**src/rtl/dbus_wb_bridge_pkg.sv**
```systemverilog
// Shared types and helpers for the CPU data-bus to Wishbone-classic bridge.
//   dbus_state_e  : bridge FSM states (idle, waiting on the slave, completion)
//   tmo_cnt_width : width of the WAIT-state timeout counter for a given timeout
package pck_dbus;

    typedef enum logic [1:0] {
        IDLE = 2'd0,
        WAIT = 2'd1,
        DONE = 2'd2
    } dbus_state_e;

    localparam int unsigned DEF_TIMEOUT = 64;

    // $clog2(timeout+1) bits; a disabled timeout (0) still gets a 1-bit
    // counter so the register never collapses to zero width.
    function automatic int unsigned tmo_cnt_width(input int unsigned timeout);
        return (timeout == 0) ? 1 : $clog2(timeout + 1);
    endfunction

endpackage

```
**src/rtl/dbus_wb_bridge.sv**
```systemverilog
// CPU data-bus to Wishbone-classic bridge with bus timeout.
// One request is accepted in IDLE, run as a single Wishbone cycle, and
// completed with a one-cycle dbus_ack (plus o_bus_err on failure).
// Ports:
//   i_clk, i_rst                  clock, synchronous active-high reset
//   dbus_addr/be/wr_en/wr_data/rd_en  request from the memory stage
//   dbus_rd_data, dbus_busy, dbus_ack, o_bus_err   response to the core
//   wb_adr_o/dat_o/sel_o/we_o/cyc_o/stb_o          Wishbone master outputs
//   wb_dat_i/ack_i/err_i                           Wishbone slave responses
module dbus_wb_bridge
    import pck_dbus::*;
#(
    parameter int unsigned p_timeout   = DEF_TIMEOUT,
    parameter logic [31:0] p_err_rdata = 32'h0
) (
    input  logic        i_clk,
    input  logic        i_rst,
    input  logic [31:0] dbus_addr,
    input  logic [3:0]  dbus_be,
    input  logic        dbus_wr_en,
    input  logic [31:0] dbus_wr_data,
    input  logic        dbus_rd_en,
    output logic [31:0] dbus_rd_data,
    output logic        dbus_busy,
    output logic        dbus_ack,
    output logic        o_bus_err,
    output logic [31:0] wb_adr_o,
    output logic [31:0] wb_dat_o,
    output logic [3:0]  wb_sel_o,
    output logic        wb_we_o,
    output logic        wb_cyc_o,
    output logic        wb_stb_o,
    input  logic [31:0] wb_dat_i,
    input  logic        wb_ack_i,
    input  logic        wb_err_i
);

    localparam int unsigned     CNT_W    = tmo_cnt_width(p_timeout);
    localparam logic [CNT_W-1:0] CNT_LAST = CNT_W'(p_timeout - 1);
    localparam bit              TMO_EN   = (p_timeout != 0);

    dbus_state_e      state_reg, state_next;
    logic [31:0]      adr_reg, adr_next;
    logic [31:0]      dat_reg, dat_next;
    logic [3:0]       sel_reg, sel_next;
    logic             we_reg, we_next;
    logic             stb_reg, stb_next;     // drives both cyc and stb
    logic             err_reg, err_next;
    logic [31:0]      rd_data_reg, rd_data_next;
    logic [CNT_W-1:0] cnt_reg, cnt_next;

    always_ff @(posedge i_clk) begin
        if (i_rst) begin
            state_reg   <= IDLE;
            adr_reg     <= '0;
            dat_reg     <= '0;
            sel_reg     <= '0;
            we_reg      <= 1'b0;
            stb_reg     <= 1'b0;
            err_reg     <= 1'b0;
            rd_data_reg <= '0;
            cnt_reg     <= '0;
        end else begin
            state_reg   <= state_next;
            adr_reg     <= adr_next;
            dat_reg     <= dat_next;
            sel_reg     <= sel_next;
            we_reg      <= we_next;
            stb_reg     <= stb_next;
            err_reg     <= err_next;
            rd_data_reg <= rd_data_next;
            cnt_reg     <= cnt_next;
        end
    end

    always_comb begin
        state_next   = state_reg;
        adr_next     = adr_reg;
        dat_next     = dat_reg;
        sel_next     = sel_reg;
        we_next      = we_reg;
        stb_next     = stb_reg;
        err_next     = err_reg;
        rd_data_next = rd_data_reg;
        cnt_next     = cnt_reg;

        case (state_reg)
            IDLE: begin
                if (dbus_wr_en || dbus_rd_en) begin
                    state_next = WAIT;
                    adr_next   = dbus_addr;
                    dat_next   = dbus_wr_data;
                    sel_next   = dbus_be;
                    // A simultaneous read is dropped: write wins.
                    we_next    = dbus_wr_en;
                    stb_next   = 1'b1;
                    err_next   = 1'b0;
                    cnt_next   = '0;
                end
            end
            WAIT: begin
                cnt_next = cnt_reg + 1'b1;
                // ack has priority over err, err over the timeout.
                if (wb_ack_i) begin
                    state_next = DONE;
                    stb_next   = 1'b0;
                    err_next   = 1'b0;
                    if (!we_reg) begin
                        rd_data_next = wb_dat_i;
                    end
                end else if (wb_err_i || (TMO_EN && (cnt_reg == CNT_LAST))) begin
                    state_next = DONE;
                    stb_next   = 1'b0;
                    err_next   = 1'b1;
                    if (!we_reg) begin
                        rd_data_next = p_err_rdata;
                    end
                end
            end
            DONE: begin
                state_next = IDLE;
            end
            default: begin
                state_next = IDLE;
                stb_next   = 1'b0;
            end
        endcase
    end

    assign dbus_busy    = (state_reg != IDLE);
    assign dbus_ack     = (state_reg == DONE);
    assign o_bus_err    = (state_reg == DONE) && err_reg;
    assign dbus_rd_data = rd_data_reg;
    assign wb_adr_o     = adr_reg;
    assign wb_dat_o     = dat_reg;
    assign wb_sel_o     = sel_reg;
    assign wb_we_o      = we_reg;
    assign wb_cyc_o     = stb_reg;
    assign wb_stb_o     = stb_reg;

endmodule

```
**config.mk**
```make
export PLATFORM = asap7
export DESIGN_NAME = dbus_wb_bridge
export DESIGN_NICKNAME = d
export VERILOG_FILES = /design/src/rtl/dbus_wb_bridge_pkg.sv /design/src/rtl/dbus_wb_bridge.sv
export SDC_FILE = /design/constraint.sdc
export NUM_CORES = 1
export LEC_CHECK = 0
export BUFFER_PORTS_ARGS = -buffer_cell BUFx4_ASAP7_75t_R
export CORE_MARGIN = 2
export CORE_UTILIZATION = 30
export CORNER = TC
export CTS_CLUSTER_SIZE = 16
export DETAILED_ROUTE_END_ITERATION = 8
export PLACE_DENSITY = 0.59
export SYNTH_ARGS = -nofsm -noshare
export SYNTH_HDL_FRONTEND = slang
export SYNTH_SLANG_ARGS = --single-unit
export TNS_END_PERCENT = 20
```
**constraint.sdc**
```tcl
# times in ps, capacitances in fF
create_clock -name i_clk -period 320 [get_ports i_clk]
set_clock_uncertainty 20 [all_clocks]
set_input_delay 32 -clock i_clk [delete_from_list [all_inputs] [get_ports i_clk]]
set_output_delay 32 -clock i_clk [all_outputs]
set_load 2 [all_outputs]
```
**asap7_excerpts/config.mk**
```make
# From asap7/config.mk (excerpt)
# A value set with ?= is a default, which the design's own settings replace.
export DONT_USE_CELLS          = *x1p*_ASAP7* *xp*_ASAP7*
export DONT_USE_CELLS          += SDF* ICG*
export IO_PLACER_H             ?= M4
export IO_PLACER_V             ?= M5
export MIN_ROUTING_LAYER       ?= M2
export MIN_CLK_ROUTING_LAYER   ?= M4
export MAX_ROUTING_LAYER       ?= M7
```
**asap7_excerpts/tech.lef**
```lef
# From asap7/lef/asap7_tech_1x_201209.lef (excerpt)
LAYER M1
  TYPE ROUTING ;
  DIRECTION VERTICAL ;
  PITCH 0.036 ;
  WIDTH 0.018 ;
END M1
LAYER M2
  TYPE ROUTING ;
  DIRECTION HORIZONTAL ;
  WIDTH 0.018 ;
  PITCH 0.045 0.036 ;
END M2
LAYER M3
  TYPE ROUTING ;
  DIRECTION VERTICAL ;
  PITCH 0.036 ;
  WIDTH 0.018 ;
END M3
LAYER M4
  TYPE ROUTING ;
  DIRECTION HORIZONTAL ;
  PITCH 0.048 ;
  WIDTH 0.024 ;
END M4
LAYER M5
  TYPE ROUTING ;
  DIRECTION VERTICAL ;
  PITCH 0.048 ;
  WIDTH 0.024 ;
END M5
LAYER M6
  TYPE ROUTING ;
  DIRECTION HORIZONTAL ;
  PITCH 0.064 ;
  WIDTH 0.032 ;
END M6
LAYER M7
  TYPE ROUTING ;
  DIRECTION VERTICAL ;
  PITCH 0.064 ;
  WIDTH 0.032 ;
  TYPE ROUTING ;
  DIRECTION VERTICAL ;
END M7
# From asap7/lef/asap7sc7p5t_28_R_1x_220121a.lef (excerpt)
SITE asap7sc7p5t
  CLASS CORE ;
  SIZE 0.054 BY 0.270 ;
END asap7sc7p5t
```
**asap7_excerpts/setRC.tcl**
```tcl
# From asap7/setRC.tcl (excerpt)
# kohm/um and fF/um, for estimates until the routed wires are extracted.
set_layer_rc -layer M2 -resistance 4.62311E-02 -capacitance 1.84542E-01
set_layer_rc -layer M3 -resistance 3.63251E-02 -capacitance 1.53955E-01
set_layer_rc -layer M4 -resistance 2.03083E-02 -capacitance 1.89434E-01
set_layer_rc -layer M5 -resistance 1.93005E-02 -capacitance 1.71593E-01
set_layer_rc -layer M6 -resistance 1.18619E-02 -capacitance 1.76146E-01
set_layer_rc -layer M7 -resistance 1.25311E-02 -capacitance 1.47030E-01
set_wire_rc -signal -resistance 3.23151E-02 -capacitance 1.73323E-01
set_wire_rc -clock -resistance 5.13971E-02 -capacitance 1.44549E-01
```
**asap7_excerpts/cells.lib**
```liberty
/* An excerpt, not the whole library; the values are those that the flow read. It holds, for a
   selection of cell families, the type with the most total area after synthesis (run 1). It also
   covers part of the worst setup path after synthesis (run 1). Delay tables are given for some arcs
   of that path, cut to the rows and columns near its slews and loads. Units and nominal conditions,
   the same in each file, are given once. Everything else is left out. */
/* asap7/lib/NLDM/asap7sc7p5t_INVBUF_RVT_TT_nldm_220122.lib.gz */
library (asap7sc7p5t_INVBUF_RVT_TT_nldm_211120) {
  delay_model : table_lookup;
  capacitive_load_unit (1,ff);
  leakage_power_unit : "1pW";
  time_unit : "1ps";
  voltage_unit : "1V";
  input_threshold_pct_fall : 50;
  input_threshold_pct_rise : 50;
  nom_temperature : 25;
  nom_voltage : 0.7;
  output_threshold_pct_fall : 50;
  output_threshold_pct_rise : 50;
  slew_lower_threshold_pct_fall : 10;
  slew_lower_threshold_pct_rise : 10;
  slew_upper_threshold_pct_fall : 90;
  slew_upper_threshold_pct_rise : 90;
  operating_conditions (PVT_0P7V_25C) {
    process : 1;
    temperature : 25;
    voltage : 0.7;
  }
  lu_table_template (delay_template_7x7_x1) {
    variable_1 : input_net_transition;
    variable_2 : total_output_net_capacitance;
  }
  cell (BUFx6f_ASAP7_75t_R) {
    area : 0.1458;
    pin (Y) {
      direction : output;
      function : "A";
      timing () {
        related_pin : "A";
        timing_sense : positive_unate;
        timing_type : combinational;
        cell_fall (delay_template_7x7_x1) {
          index_1 ("10, 20, 40");
          index_2 ("2.88, 5.76, 11.52");
          values ( \
            "17.6858, 19.9362, 23.7036", \
            "21.2604, 23.4789, 27.2467", \
            "27.2737, 29.6023, 33.501" \
          );
        }
      }
    }
    pin (A) {
      direction : input;
      capacitance : 1.20287;
    }
  }
  cell (INVx1_ASAP7_75t_R) {
    area : 0.04374;
    leakage_power () {
      value : 51.1588;
    }
    pin (Y) {
      direction : output;
      function : "!A";
      timing () {
        related_pin : "A";
        timing_sense : negative_unate;
        timing_type : combinational;
        cell_rise (delay_template_7x7_x1) {
          index_1 ("10, 20, 40");
          index_2 ("0.72, 1.44, 2.88");
          values ( \
            "8.69936, 11.6159, 17.3129", \
            "11.5932, 15.2686, 21.1646", \
            "15.6899, 20.6986, 28.2361" \
          );
        }
      }
    }
    pin (A) {
      direction : input;
      capacitance : 0.619928;
    }
  }
}
/* asap7/lib/NLDM/asap7sc7p5t_OA_RVT_TT_nldm_211120.lib.gz */
library (asap7sc7p5t_OA_RVT_TT_nldm_211120) {
  lu_table_template (delay_template_7x7_x1) {
    variable_1 : input_net_transition;
    variable_2 : total_output_net_capacitance;
  }
  cell (OA211x2_ASAP7_75t_R) {
    area : 0.11664;
    leakage_power () {
      value : 158.446;
    }
    pin (Y) {
      direction : output;
      function : "(A1 * B * C) + (A2 * B * C)";
    }
    pin (A1) {
      direction : input;
      capacitance : 0.488092;
    }
    pin (A2) {
      direction : input;
      capacitance : 0.516908;
    }
    pin (B) {
      direction : input;
      capacitance : 0.393812;
    }
    pin (C) {
      direction : input;
      capacitance : 0.404454;
    }
  }
  cell (OA31x2_ASAP7_75t_R) {
    area : 0.2187;
    pin (Y) {
      direction : output;
      function : "(A1 * B1) + (A2 * B1) + (A3 * B1)";
      timing () {
        related_pin : "A2";
        timing_sense : positive_unate;
        timing_type : combinational;
        cell_fall (delay_template_7x7_x1) {
          index_1 ("5, 10, 20");
          index_2 ("5.76, 11.52");
          values ( \
            "33.2223, 43.3757", \
            "34.4989, 44.6473", \
            "36.9496, 47.092" \
          );
        }
      }
    }
    pin (A1) {
      direction : input;
      capacitance : 0.881756;
    }
    pin (A2) {
      direction : input;
      capacitance : 0.886317;
    }
    pin (A3) {
      direction : input;
      capacitance : 1.06364;
    }
    pin (B1) {
      direction : input;
      capacitance : 0.5018;
    }
  }
}
/* asap7/lib/NLDM/asap7sc7p5t_SEQ_RVT_TT_nldm_220123.lib */
library (asap7sc7p5t_SEQ_RVT_TT_nldm_220123) {
  lu_table_template (delay_template_7x7) {
    variable_1 : input_net_transition;
    variable_2 : total_output_net_capacitance;
  }
  cell (DFFHQNx1_ASAP7_75t_R) {
    area : 0.2916;
    leakage_power () {
      value : 229.737;
    }
    pin (QN) {
      direction : output;
      function : "IQN";
      timing () {
        related_pin : "CLK";
        timing_sense : non_unate;
        timing_type : rising_edge;
        cell_fall (delay_template_7x7) {
          index_1 ("5, 10");
          index_2 ("1.44, 2.88, 5.76");
          values ( \
            "50.6291, 58.9449, 71.3712", \
            "52.3665, 60.6831, 73.1098" \
          );
        }
      }
    }
    pin (CLK) {
      direction : input;
      capacitance : 0.474736;
    }
    pin (D) {
      direction : input;
      capacitance : 0.558822;
    }
    ff (IQN,IQNN) {
      clocked_on : "CLK";
      next_state : "!D";
    }
  }
}
/* asap7/lib/NLDM/asap7sc7p5t_SIMPLE_RVT_TT_nldm_211120.lib.gz */
library (asap7sc7p5t_SIMPLE_RVT_TT_nldm_211120) {
  lu_table_template (delay_template_7x7_x1) {
    variable_1 : input_net_transition;
    variable_2 : total_output_net_capacitance;
  }
  cell (OR2x2_ASAP7_75t_R) {
    area : 0.08748;
    leakage_power () {
      value : 150.186;
    }
    pin (Y) {
      direction : output;
      function : "(A) + (B)";
    }
    pin (A) {
      direction : input;
      capacitance : 0.506717;
    }
    pin (B) {
      direction : input;
      capacitance : 0.520764;
    }
  }
  cell (OR3x1_ASAP7_75t_R) {
    area : 0.08748;
    pin (Y) {
      direction : output;
      function : "(A) + (B) + (C)";
      timing () {
        related_pin : "C";
        timing_sense : positive_unate;
        timing_type : combinational;
        cell_fall (delay_template_7x7_x1) {
          index_1 ("10, 20");
          index_2 ("0.72, 1.44");
          values ( \
            "29.074, 32.6708", \
            "31.1625, 34.7543" \
          );
        }
      }
    }
    pin (A) {
      direction : input;
      capacitance : 0.591509;
    }
    pin (B) {
      direction : input;
      capacitance : 0.553062;
    }
    pin (C) {
      direction : input;
      capacitance : 0.553348;
    }
  }
}
```
## Word-level counts from Yosys, hierarchy flattened

Index checks and enable logic that the tools add are counted.

| storage, ports and cells | value |
|---|---|
| bits in registers | 112 |
| input port bits | 106 |
| output and inout port bits | 106 |
| word-level logic and storage cells | 48 |

| operators by class | value |
|---|---|
| add/sub/neg operators | 1 |
| bitwise gates (word level) | 2 |
| reduce and logical (&&, ||, !) cells | 13 |
| equal/unequal tests | 5 |
| muxes and demuxes | 18 |

Operators with widths:

| cell | count |
|---|---|
| 32-bit 2-to-1 mux | 4 |
| 7-bit one-hot mux with 2 select lines | 1 |
| 3-bit AND reduction | 3 |
| 7-bit by 1-bit adder with 7-bit output (second input constant) | 1 |
| 7-bit by 6-bit == test with 1-bit output (second input constant) | 1 |
| 7-bit 2-to-1 mux | 1 |
| 1-bit 2-to-1 mux | 6 |
| 2-bit 2-to-1 mux | 3 |
| 2-bit AND reduction | 3 |
| 2-bit nonzero test | 3 |
| 2-bit one-hot mux with 2 select lines | 1 |
| 3-bit inequality test (second input constant) | 1 |
| 1-bit one-hot mux with 3 select lines | 1 |
| 2-bit by 1-bit == test with 1-bit output (second input constant) | 1 |
| 2-bit == test (second input constant) | 1 |
| 2-bit zero test | 1 |
| 1-bit logical OR | 2 |
| 2-bit inequality test (second input constant) | 1 |
| 1-bit inverter | 2 |
| 1-bit one-hot mux with 2 select lines | 1 |
| 1-bit logical AND | 1 |

## Longest topological paths before layout

Gate-level depths: netlist (run 1).

| depth | value |
|---|---|
| depth after elaboration | 5 |
| gate-level depth with buffers | 6 |

## Least setup slack after synthesis (run 1)

Ideal clock, no wire load.

| timing path | value |
|---|---|
| path kind | reg2reg |
| start | register cnt_reg[0] |
| end | register state_reg[1] |
| arrival time | 225.9 ps |
| path slack | 55.8 ps |
| cell stages (with the launch flop) | 7 |
| period minus slack after synthesis | 264.2 ps |
| data required time | 281.7 ps |
| library setup time | 18.3 ps |
| cell sequence | DFFHQNx1 -> OR4x1 -> BUFx6f -> OA31x2 -> BUFx6f -> OR3x1 -> INVx1 |

| between the ends | value |
|---|---|
| longest elaborated chain between the ends | 4 |

Ends and longest elaborated chain:

| element | line | text |
|---|---|---|
| from (decl) | dbus_wb_bridge.sv:50 | `logic [CNT_W-1:0] cnt_reg, cnt_next;` |
| from (signal assigned) | dbus_wb_bridge.sv:72 | `cnt_reg <= cnt_next;` |
| 7-bit by 6-bit == test with 1-bit output | dbus_wb_bridge.sv:111 | `end else if (wb_err_i \|\| (TMO_EN && (cnt_reg == CNT_LAST))) begin` |
| 1-bit logical OR | dbus_wb_bridge.sv:111 |  |
| 3-bit inequality test (no line) | -- |  |
| 2-bit AND reduction (no line) | -- |  |
| to (signal assigned) | dbus_wb_bridge.sv:64 | `state_reg <= state_next;` |
| to (decl) | dbus_wb_bridge.sv:42 | `dbus_state_e state_reg, state_next;` |

Every way passes these cells.
A chain may end at the register's enable or synchronous reset.

## Final worst setup path (run 1)

| timing path | value |
|---|---|
| start | register state_reg[0] |
| end | register dat_reg[30], in the netlist wb_dat_o[30] |

| between the ends | value |
|---|---|
| longest elaborated chain between the ends | 2 |

Ends and longest elaborated chain:

| element | line | text |
|---|---|---|
| 2-bit zero test | dbus_wb_bridge.sv:87 | `case (state_reg)` |
| 2-bit AND reduction (no line) | -- |  |
| to (signal assigned) | dbus_wb_bridge.sv:66 | `dat_reg <= dat_next;` |
| to (decl) | dbus_wb_bridge.sv:44 | `logic [31:0] dat_reg, dat_next;` |

Every way passes these cells.

## The excerpt's cells in the synthesized netlist (run 1)

Cells by type:

| cell type | count | area (µm²) |
|---|---|---|
| DFFHQNx1 | 112 | 32.659 |
| OA211x2 | 75 | 8.748 |
| OR2x2 | 69 | 6.036 |
| INVx1 | 116 | 5.074 |
| BUFx6f | 6 | 0.875 |
| OR3x1 | 4 | 0.350 |
| OA31x2 | 1 | 0.219 |
| other types (16) | 168 | 15.746 |
| all cells | 551 | 69.707 |

## Cell delays on the worst setup path before layout (run 1)

Ideal clock, no wire load.

| launch | value |
|---|---|
| path kind | reg2reg |
| clock arrival at the launching flip-flop | 0.0 ps |

Arc by arc:

| cell type | timing arc | edges | input transition (ps) | fanout | load capacitance (fF) | arc delay (ps) |
|---|---|---|---|---|---|---|
| DFFHQNx1 | CLK -> QN | rise -> fall | 0.0 | 6 | 3.93 | 61.8 |
| OR4x1 | A -> Y | fall -> fall | 41.6 | 1 | 1.20 | 43.7 |
| BUFx6f | A -> Y | fall -> fall | 17.8 | 8 | 5.08 | 22.2 |
| OA31x2 | A2 -> Y | fall -> fall | 10.6 | 7 | 5.83 | 34.8 |
| BUFx6f | A -> Y | fall -> fall | 27.7 | 10 | 5.98 | 26.0 |
| OR3x1 | C -> Y | fall -> fall | 12.0 | 1 | 0.62 | 29.0 |
| INVx1 | A -> Y | fall -> rise | 11.9 | 1 | 0.56 | 8.6 |

| at the end point | value |
|---|---|
| arrival time | 225.9 ps |
| data required time | 281.7 ps |
| path slack | 55.8 ps |

==> results.cfg, run 1 <==
[sta]
hold_violations = 0
setup_viol = 0
max_slew_margin = 0.435
tightestPinTransition_ps = 181
fin_setup_tns_ps = 0
fmax_mhz = 3300
fin_crit_ps = 303
drv_slew = 0
rsz0062_at_grt = false
finalCritPeriodShare = 0.947

[clock_tree]
tritoncts = done
cts-buffers-inserted = 9
cts_setup_buffers = 0
cts_max_level = 3
clkTransAtPathRegs_ps = 33
clkSinkCount = 112
cts_root_buf = BUFx4
clk_latency_ps = 68
ctsLongestPathBuffers = 2

[worst_setup_path]
slowest_stage = DFFHQNx1
worstPathArrival_ps = 346
crit_path_end_kind = flop
cp-start-kind = flop
cpPeakStageDelay_ps = 71
path_cells = AND2x2 -> OAI21x1 -> BUFx10 -> OA211x2
crit_required_ps = 363
critPathMaxFanout = 71
cpLargestDelayFamily = compound AO/OA/AOI/OAI gates
reg2reg_slack_ps = 17
cp.buffers_inverters = 1
critPathKind = reg -> reg

[placement]
io_buffers = 211
place_hpwl_microns = 1500
gp_congestion = 0.542
place_inst = 845

[finish]
nFillCells = 1080
drive_above_1_share = 0.694
diodes = 0
final_cells = 1064
syn_to_final_growth_pct = 56.5
fin_nets = 1055
multi_input_area_sq_um = 28.4
seq_area_sq_um = 32.7

[power_and_ir_drop]
powerDensity_mw_per_mm2 = 9400
p_leak_uw = 0.108
vdd_ir_drop_max_mv = 2.97

[die]
fp-row-count = 55
core-area_sq_um = 225
die_w_microns = 19.2
die_area_sq_um = 370
start_util = 0.309
ios = 212
die_h_microns = 19.2

[detailed_routing]
drt_wl_total_microns = 2120
drt_iter0_drc = 133
wl_per_cell_microns = 2.00
m3_wirelength_microns = 938
viasPerCell = 5.99
wl_m2_microns = 787
wl_m4_microns = 273
drtAntennaViolNets = 0
first_pass_iters = 4
drc = 0
vias = 6371

[logic_synthesis]
yosys.area.top_type = DFFHQNx1
synth_cell_types = 23
async_reset_ff_frac = 0
ys.flop_type = DFFHQNx1
synth_nets = 657
synthTopCellsByCount = 116 x INVx1, 112 x DFFHQNx1, 75 x OA211x2
yosys-top-cells-area = DFFHQNx1 47%, OA211x2 13%, OA21x2 9.7%
synth.top_cell.area_share = 0.469
synth.cell_area_sq_um = 69.7
syn_area_per_cell_sq_um = 0.127
syn_inst = 551
yosysMostFrequentCell = INVx1
ys_ff_latch = 112
yosysSeqAreaShare = 0.469
yosysWarnings = 1

[global_route]
grt_pass1_vias = 6197
grt_pass1_wl_microns = 3250
grt_max_degree = 72
grt_use_total = 0.0678
grt-ovfl-total = 0

[hold_path]
min_path_type = in -> reg

[run_status]
outcome = complete, no violations

[flow_run]
maxCapViolCount = 0
## metal layers
layer | vias up | part of all wire | track usage
M1 | 2581 | - | -
M2 | 3284 | 0.37 | 0.140
M3 | 389 | 0.44 | 0.126
M4 | 117 | 0.13 | 0.0442
M5 | 0 | 0.058 | 0.0239
M6 | 0 | 0 | 0
M7 | - | 0 | 0
## report_power, final
| group | total [uW] | switching, uW | internal (uW) |
|---|---|---|---|
| combinational | 333 | 133 | 200 |
| clock | 221 | 139 | 81.6 |
| sequential | 471 | 10.9 | 460 |
| total | 1030 | 283 | 742 |
## worst register-to-register path, stage delays in order, from the launching register on
cell	delay [ps]
DFFHQNx1	71
AND2x2	35
OAI21x1	17
BUFx10	31
OA211x2	123
## final cells by class
class,count,share of cell area
tap,110,0.0294
clock inverter,3,0.00267
inverter,116,0.0466
sequential,112,0.299
clock buffer,13,0.0127
timing repair buffer,429,0.349
multi-input combinational,281,0.260
## final timing paths
check,startpoint,to,cells after the start
min,wb_dat_i[8],dbus_rd_data[8],4
min reg2reg,wb_cyc_o,wb_cyc_o,1
max reg2reg,state_reg[0],wb_dat_o[30],4
max,state_reg[0],wb_dat_o[30],4
## per-stage QoR
step | instance area (sq um) | total power [uW] | utilization | hold slack (ps) | worst slack [ps]
3_3_place_gp | 92.6 | 780 | 0.411 | 40.0 | 57.2
5_1_grt | 109 | 1060 | 0.484 | -0.615 | 7.18
2_1_floorplan | 69.7 | 670 | - | 21.3 | 55.8
6_report | 109 | 1030 | 0.484 | 3.17 | 17.1
3_5_place_dp | 92.6 | 782 | 0.411 | 40.4 | 54.2
4_1_cts | 107 | 1030 | 0.475 | -17.7 | 45.0
## layout by cell type (no fill, tap or decap), drive strengths merged, types with 5 or more instances in the layout
master / n
AOI21: 6
INV: 119
OA21: 66
OAI21: 5
AND3: 35
BUF: 442
OR2: 69
DFFHQN: 112
AO21: 5
OA211: 75
## what timing repair did
item / in CTS / in global routing
resized for setup: 0 / 0
hold endpoints to repair: 108 / 20
hold buffers: 174 / 29
## logic make-up after synthesis
| family | Yosys count | synth area share |
|---|---|---|
| flip-flops | 112 | 0.469 |
| AO/OA/AOI/OAI | 160 | 0.255 |
| AND/OR/NAND/NOR | 121 | 0.153 |
| buffers and inverters | 158 | 0.124 |
(Power assumes the default switching activity.)
==> run 2: changes to the inputs <==
--- a/config.mk
+++ b/config.mk
@@ -11,6 +11,7 @@
 export CORNER = TC
 export CTS_CLUSTER_SIZE = 16
 export DETAILED_ROUTE_END_ITERATION = 8
+export GPL_TIMING_DRIVEN = 0
 export PLACE_DENSITY = 0.59
 export SYNTH_ARGS = -nofsm -noshare
 export SYNTH_HDL_FRONTEND = slang
==> run 2 against run 1 <==
Final area is 2.9% higher. Register-to-register slack better by 2 ps. Critical path depth grew 2. Sequential share of layout area is 0.84 points lower. Clock power increased by 25%. Power grew 6.3%. Via count is 2.8% higher. Count of clock-buffer cells in the layout shrank 1. Combinational power grew 3%. Largest cell class unchanged.
==> results.cfg, run 2 (synthesis results as in run 1) <==
[clock_tree]
cts_root_buf = BUFx4
clkSinkCount = 112
cts_max_level = 3
ctsHoldBuffers = 179
cts-buffers-inserted = 9
ctsLongestPathBuffers = 2
clkTransAtPathRegs_ps = 34
cts.repair.resized = 0
tritoncts = done
clk_latency_ps = 70
cts_setup_buffers = 0

[worst_setup_path]
cpPeakStageDelay_ps = 72
crit_required_ps = 359
cp_num_cells = 6
reg2reg_slack_ps = 19
cpLargestDelayFamily = buffers and inverters
critPathCapture = dbus_rd_data[30]
worstPathArrival_ps = 340
reg2reg_from = state_reg[0]
critPathKind = reg -> reg
reg2regPathDepth = 6
crit_path_end_kind = flop
critPathMaxFanout = 10
cp-start-kind = flop
cp.buffers_inverters = 3
path_cells = INVx1 -> AND3x1 -> BUFx2 -> AND3x1 -> BUFx2 -> OA21x2
reg2reg_to = dbus_rd_data[30]
slowest_stage = DFFHQNx1
cp-startpoint = state_reg[0]

[global_route]
grt_max_degree = 20
grt_pass1_vias = 6431
grt_use_total = 0.0704
grt_pass1_wl_microns = 3340
grt-ovfl-total = 0

[finish]
diodes = 0
fin_nets = 1086
syn_to_final_growth_pct = 61.0
final_cell_mix = 243 x BUFx2, 218 x BUFx4, 116 x INVx1, 112 x DFFHQNx1, 75 x OA211x2
nFillCells = 1138
multi_input_area_sq_um = 28.4
fin_area_sq_um = 112
seq_area_sq_um = 32.7
drive_above_1_share = 0.703
final_cells = 1095
layout_commonest_cell = BUFx2

[sta]
fin_setup_tns_ps = 0
fin_crit_ps = 301
hold_slack_ps = 6.67
max_slew_margin = 0.762
fmax_mhz = 3320
hold_violations = 0
tightestPinTransition_ps = 76.2
rsz0062_at_grt = false
setup_viol = 0
finalCritPeriodShare = 0.940
drv_slew = 0

[die]
ios = 212
die_w_microns = 19.2
die_area_sq_um = 370
core-area_sq_um = 225
start_util = 0.309
die_h_microns = 19.2
fp-row-count = 55

[power_and_ir_drop]
vdd_ir_drop_max_mv = 3.09
powerDensity_mw_per_mm2 = 9710
p_leak_uw = 0.111

[detailed_routing]
drt_iter0_drc = 79
wl_per_cell_microns = 2.02
first_pass_iters = 4
viasPerCell = 5.98
drtAntennaViolNets = 0
drc = 0
vias = 6550
drt_wl_total_microns = 2210

[placement]
gp_congestion = 0.550
place_hpwl_microns = 1640
io_buffers = 209
post_dp_cell_area_sq_um = 94.2
place_inst = 870

[hold_path]
min_path_type = in -> reg

[flow_run]
maxCapViolCount = 0

[run_status]
outcome = complete, no violations
-- run 2: worst min path at each step --
| stage | slack (ps) | start | end | cells after the start |
|---|---|---|---|---|
| after floorplan | 21 | dbus_wr_en | wb_we_o | 2 |
| after global placement | 40 | i_rst | wb_we_o | 2 |
| after detailed placement | 41 | i_rst | cnt_reg[5] | 2 |
| after CTS | -19 | wb_dat_i[5] | dbus_rd_data[5] | 3 |
| after global routing | 3 | wb_ack_i | err_reg | 4 |
| final | 7 | wb_ack_i | err_reg | 4 |
-- run 2: where the power goes --
group | switching [uW] | leakage, uW | internal, uW
Combinational | 137 | 0.0830 | 205
Sequential | 11.3 | 0.0252 | 460
Clock | 150 | 0.00316 | 126
-- run 2: area by class of cell --
cell class / instances / area share
Buffer: 42 / 0.0318
Clock buffer: 12 / 0.0166
Clock inverter: 4 / 0.00792
Inverter: 116 / 0.0452
Multi-Input combinational cell: 281 / 0.253
Sequential cell: 112 / 0.291
Tap cell: 110 / 0.0286
Timing Repair Buffer: 418 / 0.326
-- run 2: worst register-to-register path: cells and delay by family, from the launching register on --
| kind | cells | stage delay (ps) |
|---|---|---|
| buffers and inverters | 3 | 103 |
| AND/OR/NAND/NOR | 2 | 77 |
| AO/OA/AOI/OAI | 1 | 20 |
| flip-flops | 1 | 72 |
-- run 2: routing by layer --
metal | GRT usage | routed length [microns] | vias to the layer above
M7 | 0 | 0 | -
M6 | 0 | 0 | 0
M5 | 0.0289 | 133 | 0
M4 | 0.0381 | 258 | 110
M3 | 0.136 | 995 | 411
M2 | 0.142 | 820 | 3386
M1 | - | - | 2643
-- run 2: per-stage QoR --
step            util  power, uW  worst slack (ps)
2_1_floorplan      -        670              55.8
3_3_place_gp   0.418        787              37.1
3_5_place_dp   0.418        790              33.7
4_1_cts        0.488       1090              21.9
5_1_grt        0.498       1120              10.2
6_report       0.498       1090              19.2
